The PDK used here is ASAP7 with modified .lib files: the timing, capacitance and power values were changed, while the .lef, .gds and wire RC files are unchanged. All results below are for the modified .lib, and differ from what the original PDK gives.

$ cat src/rtl/gato_pkg.sv
// gato_pkg: shared cell/state types, board size and the eight winning lines
package gato_pkg;
  typedef enum logic [1:0] {VACIO = 2'b00, X = 2'b01, O = 2'b10} cell_t;
  typedef enum logic [2:0] {PLAY, WRITE, EVAL, OVER, CLR} state_t;
  localparam int N_CELLS = 9;
  localparam logic [3:0] LINES [8][3] = '{
    '{4'd0, 4'd1, 4'd2}, '{4'd3, 4'd4, 4'd5}, '{4'd6, 4'd7, 4'd8},
    '{4'd0, 4'd3, 4'd6}, '{4'd1, 4'd4, 4'd7}, '{4'd2, 4'd5, 4'd8},
    '{4'd0, 4'd4, 4'd8}, '{4'd2, 4'd4, 4'd6}
  };
  function automatic logic [3:0] firstEmpty(input logic [N_CELLS-1:0][1:0] b);
    firstEmpty = 4'd0;
    for (int i = N_CELLS - 1; i >= 0; i--) if (b[i] == VACIO) firstEmpty = 4'(i);
  endfunction
endpackage

$ cat src/rtl/gato_resultado.sv
// gato_resultado: combinational win/winner/full evaluation of the board
module gato_resultado
  import gato_pkg::*;
(
  input  logic [N_CELLS-1:0][1:0] board,
  output logic                    win,
  output logic [1:0]              winner,
  output logic                    full
);
  logic [8:0][1:0] pick;
  logic [N_CELLS-1:0] occ;
  assign pick[0] = VACIO;
  // first winning line in table order supplies the symbol
  for (genvar g = 0; g < 8; g++) begin : gLine
    logic [1:0] a, b, c;
    assign a = board[LINES[g][0]];
    assign b = board[LINES[g][1]];
    assign c = board[LINES[g][2]];
    assign pick[g+1] = pick[g] != VACIO ? pick[g] : (a != VACIO && a == b && b == c) ? a : VACIO;
  end
  for (genvar g = 0; g < N_CELLS; g++) begin : gCell
    assign occ[g] = board[g] != VACIO;
  end
  assign win = pick[8] != VACIO;
  assign winner = pick[8];
  assign full = &occ;
endmodule

$ cat src/rtl/gato_controller.sv
// gato_controller: tic-tac-toe turn/cursor/timer/outcome sequencer
// GATO_AUTOPLACE_EN: a timeout places the current symbol on the lowest empty cell
module gato_controller
  import gato_pkg::*;
#(
  parameter int TURN_CYCLES = 500_000_000
) (
  input  logic                           clk,
  input  logic                           rst,
  input  logic                           mover,
  input  logic                           colocar,
  input  logic [8:0][1:0]                board,
  output logic                           wr_en,
  output logic [3:0]                     wr_addr,
  output logic [1:0]                     wr_sym,
  output logic                           board_clr,
  output logic [3:0]                     cursor,
  output logic                           jugador,
  output logic [$clog2(TURN_CYCLES)-1:0] time_left,
  output logic                           timeout,
  output logic                           rechazo,
  output logic                           win,
  output logic [1:0]                     winner,
  output logic                           draw,
  output logic                           game_over
);
  localparam int TW = $clog2(TURN_CYCLES);
  localparam logic [TW-1:0] RELOAD = TW'(TURN_CYCLES - 1);
  state_t state, stateN;
  logic [3:0] cursorN, addr, addrN;
  logic [1:0] winnerN, evWinner;
  logic [TW-1:0] timeN;
  logic jugadorN, timeoutN, rechazoN, winN, drawN, evWin, evFull, cellFree;
  gato_resultado uRes (.board(board), .win(evWin), .winner(evWinner), .full(evFull));
  assign cellFree = board[cursor] == VACIO;
  assign wr_en = state == WRITE;
  assign wr_addr = addr;
  assign wr_sym = jugador ? X : O;
  assign board_clr = state == CLR;
  assign game_over = win | draw;
  always_ff @(posedge clk)
    if (rst) begin
      state <= PLAY;
      cursor <= 4'd0;
      jugador <= 1'b1;
      time_left <= RELOAD;
      addr <= 4'd0;
      timeout <= 1'b0;
      rechazo <= 1'b0;
      win <= 1'b0;
      winner <= 2'b00;
      draw <= 1'b0;
    end else begin
      state <= stateN;
      cursor <= cursorN;
      jugador <= jugadorN;
      time_left <= timeN;
      addr <= addrN;
      timeout <= timeoutN;
      rechazo <= rechazoN;
      win <= winN;
      winner <= winnerN;
      draw <= drawN;
    end
  always_comb begin
    stateN = state;
    cursorN = cursor;
    jugadorN = jugador;
    timeN = time_left;
    addrN = addr;
    winN = win;
    winnerN = winner;
    drawN = draw;
    timeoutN = 1'b0;
    rechazoN = 1'b0;
    case (state)
      PLAY: begin
        if (colocar && cellFree) begin
          stateN = WRITE;
          addrN = cursor;
        end else begin
          rechazoN = colocar;
          cursorN = (mover && !colocar) ? (cursor == 4'd8 ? 4'd0 : cursor + 4'd1) : cursor;
          timeN = time_left - 1'b1;
          // only an accepted placement pre-empts the expiry
          if (time_left == '0) begin
            timeoutN = 1'b1;
`ifdef GATO_AUTOPLACE_EN
            stateN = WRITE;
            addrN = firstEmpty(board);
            timeN = time_left;
`else
            jugadorN = !jugador;
            timeN = RELOAD;
`endif
          end
        end
      end
      WRITE: stateN = EVAL;
      EVAL: begin
        if (evWin) begin
          winN = 1'b1;
          winnerN = evWinner;
          stateN = OVER;
        end else if (evFull) begin
          drawN = 1'b1;
          stateN = OVER;
        end else begin
          jugadorN = !jugador;
          timeN = RELOAD;
          stateN = PLAY;
        end
      end
      OVER: stateN = colocar ? CLR : OVER;
      CLR: begin
        winN = 1'b0;
        winnerN = 2'b00;
        drawN = 1'b0;
        cursorN = 4'd0;
        jugadorN = 1'b1;
        timeN = RELOAD;
        stateN = PLAY;
      end
      default: stateN = PLAY;
    endcase
  end
endmodule

$ cat config.mk
export PLATFORM = asap7
export DESIGN_NAME = gato_controller
export DESIGN_NICKNAME = d
export VERILOG_FILES = /design/src/rtl/gato_pkg.sv /design/src/rtl/gato_resultado.sv /design/src/rtl/gato_controller.sv
export SDC_FILE = /design/constraint.sdc
export NUM_CORES = 1
export LEC_CHECK = 0
export ABC_AREA = 1
export BUFFER_PORTS_ARGS = -buffer_cell BUFx2_ASAP7_75t_R
export CORE_MARGIN = 2.5
export CORE_UTILIZATION = 30
export CORNER = TC
export DETAILED_ROUTE_END_ITERATION = 10
export RECOVER_POWER = 25
export SETUP_SLACK_MARGIN = 10.0
export SYNTH_ARGS = -nofsm -noshare
export SYNTH_HDL_FRONTEND = slang
export SYNTH_SLANG_ARGS = --single-unit
export TC_NLDM_LIB_FILES = /design/modified/asap7sc7p5t_AO_RVT_TT_nldm_211120.lib /design/modified/asap7sc7p5t_INVBUF_RVT_TT_nldm_220122.lib /design/modified/asap7sc7p5t_OA_RVT_TT_nldm_211120.lib /design/modified/asap7sc7p5t_SIMPLE_RVT_TT_nldm_211120.lib /design/modified/asap7sc7p5t_SEQ_RVT_TT_nldm_220123.lib
$ cat constraint.sdc
# times in ps, capacitances in fF
create_clock -name clk -period 505 [get_ports clk]
set_clock_uncertainty 5 [all_clocks]
set_input_delay 50.5 -clock clk [delete_from_list [all_inputs] [get_ports clk]]
set_output_delay 50.5 -clock clk [all_outputs]
set_load 5 [all_outputs]
$ cat asap7_excerpts/config.mk
# Some lines of asap7/config.mk
# The design's config.mk overrides what is set with ?=.
export DONT_USE_CELLS          = *x1p*_ASAP7* *xp*_ASAP7*
export DONT_USE_CELLS          += SDF* ICG*
export IO_PLACER_H             ?= M4
export IO_PLACER_V             ?= M5
export PLACE_DENSITY ?= 0.60
export MIN_ROUTING_LAYER       ?= M2
export MIN_CLK_ROUTING_LAYER   ?= M4
export MAX_ROUTING_LAYER       ?= M7
$ cat asap7_excerpts/tech.lef
# Some lines of asap7/lef/asap7_tech_1x_201209.lef
LAYER M2
  TYPE ROUTING ;
  DIRECTION HORIZONTAL ;
  WIDTH 0.018 ;
  PITCH 0.045 0.036 ;
END M2
LAYER M3
  TYPE ROUTING ;
  DIRECTION VERTICAL ;
  PITCH 0.036 ;
  WIDTH 0.018 ;
END M3
LAYER M4
  TYPE ROUTING ;
  DIRECTION HORIZONTAL ;
  PITCH 0.048 ;
  WIDTH 0.024 ;
END M4
LAYER M5
  TYPE ROUTING ;
  DIRECTION VERTICAL ;
  PITCH 0.048 ;
  WIDTH 0.024 ;
END M5
LAYER M6
  TYPE ROUTING ;
  DIRECTION HORIZONTAL ;
  PITCH 0.064 ;
  WIDTH 0.032 ;
END M6
LAYER M7
  TYPE ROUTING ;
  DIRECTION VERTICAL ;
  PITCH 0.064 ;
  WIDTH 0.032 ;
  TYPE ROUTING ;
  DIRECTION VERTICAL ;
END M7
# Some lines of asap7/lef/asap7sc7p5t_28_R_1x_220121a.lef
SITE asap7sc7p5t
  CLASS CORE ;
  SIZE 0.054 BY 0.270 ;
END asap7sc7p5t
$ cat asap7_excerpts/setRC.tcl
# Some lines of asap7/setRC.tcl
# Resistance in kohm and capacitance in fF, per um of wire. Final timing uses extracted values instead.
set_layer_rc -layer M2 -resistance 4.62311E-02 -capacitance 1.84542E-01
set_layer_rc -layer M3 -resistance 3.63251E-02 -capacitance 1.53955E-01
set_layer_rc -layer M4 -resistance 2.03083E-02 -capacitance 1.89434E-01
set_layer_rc -layer M5 -resistance 1.93005E-02 -capacitance 1.71593E-01
set_layer_rc -layer M6 -resistance 1.18619E-02 -capacitance 1.76146E-01
set_layer_rc -layer M7 -resistance 1.25311E-02 -capacitance 1.47030E-01
set_wire_rc -signal -resistance 3.23151E-02 -capacitance 1.73323E-01
set_wire_rc -clock -resistance 5.13971E-02 -capacitance 1.44549E-01
$ cat asap7_excerpts/modified/cells.lib
/* Modified .lib (not the original ASAP7 values) */
/* Excerpt of the modified library that the flow read. It holds, for a selection of cell families,
   the type with the most total area after synthesis. It also covers part of the worst setup path
   after layout. Some of that path's arcs have their delay table, with only the index points near
   the path's slews and loads. Further tables are examples, with their first few index points only.
   All files have the units and conditions of the first. Other cells, attributes and tables are
   omitted. */
/* /design/modified/asap7sc7p5t_AO_RVT_TT_nldm_211120.lib (modified) */
library (asap7sc7p5t_AO_RVT_TT_nldm_211120) {
  delay_model : table_lookup;
  capacitive_load_unit (1,ff);
  leakage_power_unit : "1pW";
  time_unit : "1ps";
  voltage_unit : "1V";
  nom_voltage : 0.7;
  lu_table_template (delay_template_7x7_x1) {
    variable_1 : input_net_transition;
    variable_2 : total_output_net_capacitance;
  }
  cell (AO21x1_ASAP7_75t_R) {
    area : 0.08748;
    leakage_power () {
      value : 146.813;
    }
    pin (Y) {
      direction : output;
      function : "(A1 * A2) + (B)";
      timing () {
        related_pin : "A1";
        timing_sense : positive_unate;
        timing_type : combinational;
        cell_rise (delay_template_7x7_x1) {
          index_1 ("5, 10");
          index_2 ("0.72, 1.44");
          values ( \
            "19.6893, 23.5539", \
            "20.9976, 24.8603" \
          );
        }
      }
    }
    pin (A1) {
      direction : input;
      capacitance : 0.556025;
    }
    pin (A2) {
      direction : input;
      capacitance : 0.57002;
    }
    pin (B) {
      direction : input;
      capacitance : 0.570737;
    }
  }
}
/* /design/modified/asap7sc7p5t_INVBUF_RVT_TT_nldm_220122.lib (modified) */
library (asap7sc7p5t_INVBUF_RVT_TT_nldm_211120) {
  lu_table_template (delay_template_7x7_x1) {
    variable_1 : input_net_transition;
    variable_2 : total_output_net_capacitance;
  }
  cell (BUFx2_ASAP7_75t_R) {
    area : 0.0729;
    leakage_power () {
      value : 117.326;
    }
    pin (Y) {
      direction : output;
      function : "A";
      timing () {
        related_pin : "A";
        timing_sense : positive_unate;
        timing_type : combinational;
        cell_rise (delay_template_7x7_x1) {
          index_1 ("5, 10, 20");
          index_2 ("1.44, 2.88, 5.76");
          values ( \
            "18.1674, 21.7244, 28.134", \
            "20.0745, 23.5567, 30.0838", \
            "23.5402, 27.0459, 33.4272" \
          );
        }
      }
    }
    pin (A) {
      direction : input;
      capacitance : 0.42208;
    }
  }
  cell (INVx1_ASAP7_75t_R) {
    area : 0.04374;
    leakage_power () {
      value : 37.8575;
    }
    pin (Y) {
      direction : output;
      function : "!A";
    }
    pin (A) {
      direction : input;
      capacitance : 0.495942;
    }
  }
  cell (INVx2_ASAP7_75t_R) {
    area : 0.05832;
    pin (Y) {
      direction : output;
      function : "!A";
      timing () {
        related_pin : "A";
        timing_sense : negative_unate;
        timing_type : combinational;
        cell_rise (delay_template_7x7_x1) {
          index_1 ("10, 20, 40");
          index_2 ("1.44, 2.88, 5.76");
          values ( \
            "9.27287, 12.5299, 18.9737", \
            "12.3992, 16.5975, 23.2742", \
            "16.6532, 22.4935, 31.1485" \
          );
        }
      }
    }
    pin (A) {
      direction : input;
      capacitance : 0.954248;
    }
  }
}
/* /design/modified/asap7sc7p5t_OA_RVT_TT_nldm_211120.lib (modified) */
library (asap7sc7p5t_OA_RVT_TT_nldm_211120) {
  lu_table_template (delay_template_7x7_x1) {
    variable_1 : input_net_transition;
    variable_2 : total_output_net_capacitance;
  }
  power_lut_template (power_template_7x7_x1) {
    variable_1 : input_transition_time;
    variable_2 : total_output_net_capacitance;
  }
  cell (OAI21x1_ASAP7_75t_R) {
    area : 0.11664;
    leakage_power () {
      value : 134.482;
    }
    pin (Y) {
      direction : output;
      function : "(!A1 * !A2) + (!B)";
      timing () {
        related_pin : "A2";
        timing_sense : negative_unate;
        timing_type : combinational;
        cell_rise (delay_template_7x7_x1) {
          index_1 ("10, 20, 40");
          index_2 ("0.72, 1.44");
          values ( \
            "12.9769, 16.1337", \
            "15.7157, 19.1017", \
            "19.7257, 23.7672" \
          );
        }
      }
      internal_power () {
        related_pin : "B";
        when : "(!A1 * A2)";
        rise_power (power_template_7x7_x1) {
          index_1 ("5, 10");
          index_2 ("0.72, 1.44, 2.88");
          values ( \
            "0.469222, 0.474262, 0.48236", \
            "0.455555, 0.464682, 0.467999" \
          );
        }
      }
    }
    pin (A1) {
      direction : input;
      capacitance : 0.767556;
    }
    pin (A2) {
      direction : input;
      capacitance : 0.657223;
    }
    pin (B) {
      direction : input;
      capacitance : 0.862976;
    }
  }
}
/* /design/modified/asap7sc7p5t_SIMPLE_RVT_TT_nldm_211120.lib (modified) */
library (asap7sc7p5t_SIMPLE_RVT_TT_nldm_211120) {
  lu_table_template (delay_template_7x7_x1) {
    variable_1 : input_net_transition;
    variable_2 : total_output_net_capacitance;
  }
  power_lut_template (power_template_7x7_x1) {
    variable_1 : input_transition_time;
    variable_2 : total_output_net_capacitance;
  }
  cell (AND3x1_ASAP7_75t_R) {
    area : 0.08748;
    leakage_power () {
      value : 104.79;
    }
    pin (Y) {
      direction : output;
      function : "(A * B * C)";
      timing () {
        related_pin : "A";
        timing_sense : positive_unate;
        timing_type : combinational;
        cell_rise (delay_template_7x7_x1) {
          index_1 ("5, 10, 20");
          index_2 ("0.72, 1.44, 2.88");
          values ( \
            "24.7506, 29.0247, 36.3342", \
            "26.2149, 30.5424, 37.768", \
            "29.4536, 33.6567, 40.9535" \
          );
        }
      }
    }
    pin (A) {
      direction : input;
      capacitance : 0.53078;
    }
    pin (B) {
      direction : input;
      capacitance : 0.497714;
    }
    pin (C) {
      direction : input;
      capacitance : 0.497061;
    }
  }
  cell (NAND2x1_ASAP7_75t_R) {
    area : 0.08748;
    leakage_power () {
      value : 97.622;
    }
    pin (Y) {
      direction : output;
      function : "(!A) + (!B)";
    }
    pin (A) {
      direction : input;
      capacitance : 0.861459;
    }
    pin (B) {
      direction : input;
      capacitance : 0.861588;
    }
  }
  cell (NAND3x2_ASAP7_75t_R) {
    area : 0.2916;
    pin (Y) {
      direction : output;
      function : "(!A) + (!B) + (!C)";
      timing () {
        related_pin : "C";
        timing_sense : negative_unate;
        timing_type : combinational;
        cell_rise (delay_template_7x7_x1) {
          index_1 ("20, 40, 80");
          index_2 ("2.88, 5.76");
          values ( \
            "27.4522, 34.757", \
            "36.4714, 43.815", \
            "50.0518, 59.9114" \
          );
        }
      }
    }
    pin (A) {
      direction : input;
      capacitance : 2.30014;
    }
    pin (B) {
      direction : input;
      capacitance : 2.2484;
    }
    pin (C) {
      direction : input;
      capacitance : 2.07466;
    }
  }
  cell (NOR2x1_ASAP7_75t_R) {
    area : 0.08748;
    leakage_power () {
      value : 62.3677;
    }
    pin (Y) {
      direction : output;
      function : "(!A * !B)";
      internal_power () {
        related_pin : "B";
        rise_power (power_template_7x7_x1) {
          index_1 ("5, 10, 20");
          index_2 ("0.72, 1.44");
          values ( \
            "0.358087, 0.365105", \
            "0.346735, 0.357533", \
            "0.338939, 0.344693" \
          );
        }
      }
    }
    pin (A) {
      direction : input;
      capacitance : 1.01137;
    }
    pin (B) {
      direction : input;
      capacitance : 1.02735;
    }
  }
  cell (NOR3x2_ASAP7_75t_R) {
    area : 0.2916;
    pin (Y) {
      direction : output;
      function : "(!A * !B * !C)";
      timing () {
        related_pin : "A";
        timing_sense : negative_unate;
        timing_type : combinational;
        cell_fall (delay_template_7x7_x1) {
          index_1 ("20, 40, 80");
          index_2 ("1.44, 2.88, 5.76, 11.52");
          values ( \
            "13.9026, 17.0884, 22.2245, 32.3224", \
            "17.9832, 22.2305, 29.0427, 39.4506", \
            "23.8338, 29.4572, 38.4181, 52.3599" \
          );
        }
      }
    }
    pin (A) {
      direction : input;
      capacitance : 2.68948;
    }
    pin (B) {
      direction : input;
      capacitance : 2.63018;
    }
    pin (C) {
      direction : input;
      capacitance : 2.4263;
    }
  }
  cell (OR3x1_ASAP7_75t_R) {
    area : 0.08748;
    leakage_power () {
      value : 68.1627;
    }
    pin (Y) {
      direction : output;
      function : "(A) + (B) + (C)";
      timing () {
        related_pin : "A";
        timing_sense : positive_unate;
        timing_type : combinational;
        cell_rise (delay_template_7x7_x1) {
          index_1 ("5, 10, 20");
          index_2 ("0.72, 1.44, 2.88");
          values ( \
            "23.4163, 28.8024, 39.038", \
            "26.3655, 31.7414, 41.9932", \
            "31.4255, 36.8144, 47.0775" \
          );
        }
      }
    }
    pin (A) {
      direction : input;
      capacitance : 0.508698;
    }
    pin (B) {
      direction : input;
      capacitance : 0.475633;
    }
    pin (C) {
      direction : input;
      capacitance : 0.475879;
    }
  }
  cell (XOR2x2_ASAP7_75t_R) {
    area : 0.16038;
    leakage_power () {
      value : 330.227;
    }
    pin (Y) {
      direction : output;
      function : "(A * !B) + (!A * B)";
      timing () {
        related_pin : "A";
        timing_sense : positive_unate;
        timing_type : combinational;
        when : "!B";
        cell_rise (delay_template_7x7_x1) {
          index_1 ("5, 10, 20");
          index_2 ("1.44, 2.88, 5.76");
          values ( \
            "39.6434, 46.3667, 57.8894", \
            "41.7194, 48.4382, 59.9607", \
            "45.5688, 52.2562, 63.7386" \
          );
        }
      }
    }
    pin (A) {
      direction : input;
      capacitance : 0.709044;
    }
    pin (B) {
      direction : input;
      capacitance : 0.748464;
    }
  }
}
/* /design/modified/asap7sc7p5t_SEQ_RVT_TT_nldm_220123.lib (modified) */
library (asap7sc7p5t_SEQ_RVT_TT_nldm_220123) {
  lu_table_template (delay_template_7x7) {
    variable_1 : input_net_transition;
    variable_2 : total_output_net_capacitance;
  }
  power_lut_template (passive_power_template_7x1) {
    variable_1 : input_transition_time;
  }
  cell (DFFHQNx1_ASAP7_75t_R) {
    area : 0.2916;
    leakage_power () {
      value : 218.25;
    }
    pin (QN) {
      direction : output;
      function : "IQN";
      timing () {
        related_pin : "CLK";
        timing_sense : non_unate;
        timing_type : rising_edge;
        cell_fall (delay_template_7x7) {
          index_1 ("10, 20, 40, 80");
          index_2 ("1.44, 2.88");
          values ( \
            "63.8871, 74.0334", \
            "67.8801, 78.0242", \
            "74.7481, 84.8902", \
            "84.1866, 94.3343" \
          );
        }
      }
    }
    pin (CLK) {
      direction : input;
      capacitance : 0.337063;
      internal_power () {
        when : "(!D * !QN)";
        fall_power (passive_power_template_7x1) {
          index_1 ("5, 10");
          values ( \
            "0.803372, 0.798567" \
          );
        }
      }
    }
    pin (D) {
      direction : input;
      capacitance : 0.396764;
    }
    ff (IQN,IQNN) {
      clocked_on : "CLK";
      next_state : "!D";
    }
  }
}
The following results are with the modified .lib, not the original.
== The excerpt's cells in the synthesized netlist ==
{| class="wikitable"
|+ Cells by type
! cell !! count !! area of all instances (µm²)
|-
| DFFHQNx1 || 47 || 13.705
|-
| OAI21x1 || 41 || 4.782
|-
| NOR2x1 || 53 || 4.636
|-
| INVx1 || 105 || 4.593
|-
| NAND2x1 || 43 || 3.762
|-
| AO21x1 || 42 || 3.674
|-
| AND3x1 || 32 || 2.799
|-
| BUFx2 || 26 || 1.895
|-
| XOR2x2 || 8 || 1.283
|-
| NAND3x2 || 3 || 0.875
|-
| INVx2 || 12 || 0.700
|-
| NOR3x2 || 2 || 0.583
|-
| OR3x1 || 5 || 0.437
|-
| other types (19) || 111 || 13.428
|-
| all cells || 530 || 57.154
|}

== Cell delays on the worst setup path of the routed design ==
With extracted wires. A load is pins plus wire; the timer also models wire resistance, so a delay can differ from the table's value at that load.

* Kind: register -> register
* Clock arrival at the launching flip-flop: 60.1 ps

{| class="wikitable"
|+ Arcs
! cell !! timing arc !! transitions !! input wire delay (ps) !! input transition (ps) !! fanout !! load (fF) !! cell delay (ps)
|-
| DFFHQNx1 || CLK to QN || rise to fall || 0.0 || 24.9 || 2 || 2.21 || 74.9
|-
| NAND2x2 || A to Y || fall to rise || 0.2 || 37.8 || 2 || 3.27 || 30.5
|-
| NOR3x2 || A to Y || rise to fall || 0.2 || 32.3 || 3 || 3.47 || 21.4
|-
| NAND3x2 || C to Y || fall to rise || 0.4 || 26.4 || 3 || 4.22 || 33.6
|-
| NOR3x2 || A to Y || rise to fall || 0.6 || 47.1 || 3 || 4.30 || 26.7
|-
| INVx2 || A to Y || fall to rise || 0.5 || 33.3 || 3 || 2.07 || 17.5
|-
| NOR2x1 || B to Y || rise to fall || 0.1 || 20.1 || 2 || 2.21 || 18.2
|-
| NAND3x1 || A to Y || fall to rise || 0.1 || 22.2 || 2 || 1.96 || 25.0
|-
| NOR3x1 || A to Y || rise to fall || 0.2 || 44.8 || 3 || 2.42 || 27.5
|-
| NAND3x1 || C to Y || fall to rise || 0.2 || 34.0 || 3 || 2.52 || 38.8
|-
| NOR3x1 || A to Y || rise to fall || 0.3 || 47.6 || 3 || 2.79 || 29.8
|-
| NAND3x1 || A to Y || fall to rise || 0.5 || 35.7 || 2 || 2.14 || 31.2
|-
| NOR3x1 || A to Y || rise to fall || 0.3 || 48.5 || 4 || 3.04 || 31.1
|-
| NAND2x1 || B to Y || fall to rise || 0.4 || 41.5 || 1 || 1.17 || 25.2
|-
| NOR2x1 || B to Y || rise to fall || 0.1 || 26.8 || 1 || 0.73 || 13.5
|-
| OAI21x1 || A2 to Y || fall to rise || 0.1 || 15.5 || 1 || 0.46 || 13.3
|}

* Arrival time: 522.3 ps
* Data required time: 544.4 ps
* Path slack: 22.1 ps

The following results are with the modified .lib, not the original.
==> results.json <==
{
  "outcome": "finished clean",
  "nets": 623,
  "fin_crit_ps": 483,
  "min_period_over_period_pct": 95.6,
  "whs_ps": 20.6,
  "hp-class": "primary input to flop",
  "seq_area_frac_synth_pct": 24.0,
  "synthCells": 530,
  "io_pins": 71,
  "power.leakage_uw": 0.0570,
  "portBuffers": 70,
  "htreeDepth": 2,
  "place_inst": 675,
  "avgSynthCellArea_um2": 0.108,
  "dr.first_iter.drc_count": 91,
  "vias": 4231,
  "final_area_um2": 65.6,
  "cts_made_buffers": 5,
  "wl_m4_um": 146,
  "clk_pin_slew_ps": 25,
  "area_delta_synth_final_pct": 14.7,
  "crit_type": "flop to flop",
  "rows": 50,
  "synth_area_leaders": "DFFHQNx1 (24%), OAI21x1 (8.4%), NOR2x1 (8.1%)",
  "worst_pin_slew_ps": 85.0,
  "dieArea_um2": 354,
  "worstPathArrival_ps": 522,
  "crit_path_max_incr_delay_ps": 75,
  "setup_viol": 0,
  "drt_pass1_iterations": 4,
  "crit_path_cell_trace": "NAND2x2 -> NOR3x2 -> NAND3x2 -> NOR3x2 -> INVx2 -> NOR2x1 -> NAND3x1 -> NOR3x1 -> NAND3x1 -> NOR3x1 -> NAND3x1 -> NOR3x1 -> NAND2x1 -> NOR2x1 -> OAI21x1",
  "rsz0062_at_grt": "true",
  "cap_violations": 0,
  "yosys_warnings": 1,
  "avgRoutedWirePerCell_um": 1.82,
  "cp_max_fo": 4,
  "wl_m3_um": 603,
  "grtUsageTotal_pct": 4.39,
  "ant_nets": 0,
  "start_kind": "flop",
  "clk-insertion-delay-late_ps": 60,
  "fin_util_pct": 35.4,
  "stdcell_count": 702,
  "vias_per_cell": 6.03,
  "synth_seq_cells": 47,
  "syn_nets": 552,
  "insertedDiodeCount": 0,
  "powerDensity_nw_per_um2": 7940,
  "wirelength_mm": 1.28,
  "crit_required_ps": 544,
  "synth_area_um2": 57.2,
  "clock_sinks": 47,
  "place_area_um2": 63.1,
  "fmax_mhz": 2070,
  "cts_tree": "done",
  "hold_viol_final": 0,
  "clock_path_buffers": 2,
  "cp-end-kind": "flop",
  "cpMaxStageDelayCell": "DFFHQNx1",
  "grt_pass1_vias": 3998,
  "irDropWorstVdd_v": 0.00190,
  "wl_m2_um": 502,
  "max-slew-margin-rel_pct": 73.4,
  "overflow": 0,
  "ys_types": 32,
  "start_util_pct": 30.9,
  "drc": 0,
  "cts-root-buf": "BUFx4",
  "fin_setup_tns_ps": 0,
  "synth_top_area_cell": "DFFHQNx1",
  "coreArea_um2": 185,
  "grt_pass1_wl_mm": 1.99,
  "finalWeightedCongestion": 0.520,
  "fp.dieW_um": 18.8,
  "synth_top_cell_area_share_pct": 24.0,
  "drive_gt1_share_pct": 31.6,
  "maxSlewViolCount": 0,
  "die-height_um": 18.8,
  "hpwl_mm": 1.06,
  "grt_max_degree": 24
}
[synthesized netlist by cell type (all sizes together)]
cell    count
AND2       14
AND3       32
AND4        6
AO21       42
AO221       1
AOI21      12
BUF        38
DFFHQN     47
INV       118
NAND2      49
NAND3      15
NOR2       58
NOR3       10
OA21       20
OA211       5
OA22        1
OAI21      41
OAI22       1
OR2         2
OR3         5
OR4         4
OR5         1
XOR2        8
[critical path: cells and delay by family (launching register included)]
| family | cells | cell delay (ps) |
|---|---|---|
| AO/OA/AOI/OAI | 1 | 13 |
| buffers and inverters | 1 | 18 |
| flip-flops | 1 | 75 |
| AND/OR/NAND/NOR | 13 | 352 |
[metal layers]
layer	part of all wire [%]	vias to the layer above	track usage (%)
M1	-	1786	-
M2	39	2230	9.30
M3	47	185	8.61
M4	11	30	2.67
M5	2.0	0	0.826
M6	0	0	0
M7	0	-	0
[worst paths after layout]
check	startpoint	endpoint	slack (ps)	depth (start not counted)
setup / recovery	time_left[1]	time_left[28]	22	15
hold / removal	colocar	state[2]	21	3
setup reg to reg	time_left[1]	time_left[28]	22	15
hold reg to reg	time_left[28]	time_left[28]	68	1
[repair_timing]
action,4_1_cts,5_1_grt
cloned,0,1
pin swaps,2,18
gates resized for setup,0,1
hold buffers,0,1
endpoints found under the setup margin,8,15
setup buffers,5,12
endpoints found under the hold margin,0,1
[final cells by class]
class	instances	area, µm²
Tap cell	100	2.92
Inverter	118	5.37
Timing Repair Buffer	101	7.92
Multi-Input combinational cell	327	34.8
Clock inverter	1	0.0875
Clock buffer	7	0.758
Sequential cell	47	13.7
Timing Repair inverter	1	0.0583
Fill cell	903	120
[registers in the layout (all words and copies together) (netlist names)]
signal     flops
win            1
timeout        1
state          3
draw           1
cursor         4
rechazo        1
time_left     29
jugador        1
wr_addr        4
winner         2
[metrics by stage]
| stage | setup slack (ps) | power [µW] |
|---|---|---|
| CTS | 13.1 | 525 |
| floorplan | 5.97 | 429 |
| finish | 22.1 | 521 |
| global placement | 3.91 | 465 |
| detailed placement | -5.21 | 466 |
| global route | -3.07 | 539 |
[power breakdown]
group / internal [µW] / switching [µW] / leakage [µW] / total [µW]
logic: 117 / 133 / 0.0464 / 250
clock network: 32.9 / 29.9 / 0.000853 / 62.8
registers: 193 / 15.2 / 0.00975 / 208
[logic make-up after synthesis]
logic type / Yosys count / synth area share, %
buf+inv: 156 / 15.4
compound gates: 123 / 22.6
xor+xnor: 8 / 2.24
simple gates: 196 / 35.8
flops: 47 / 24.0
[layout by cell type, fill, tap and decap left out]
master    count
INVx1       105
BUFx2        72
NOR2x1       53
DFFHQNx1     47
NAND2x1      43
AO21x1       42
OAI21x1      41
AND3x1       32
BUFx3        28
OA21x2       20
AND2x2       14
INVx2        13
AOI21x1      12
NAND3x1      11
NOR3x1        8
XOR2x2        8
NAND2x2       6
AND4x1        6
OR3x1         5
NOR2x2        5
OA211x2       5
BUFx4         5
NAND3x2       4
OR4x1         4
NOR3x2        2
OR2x2         2
BUFx6f        2
INVx3         1
OAI22x1       1
OA22x2        1
AO221x1       1
OR5x1         1
INVx4         1
BUFx8         1
No activity file was read; power rests on OpenSTA's default activity.
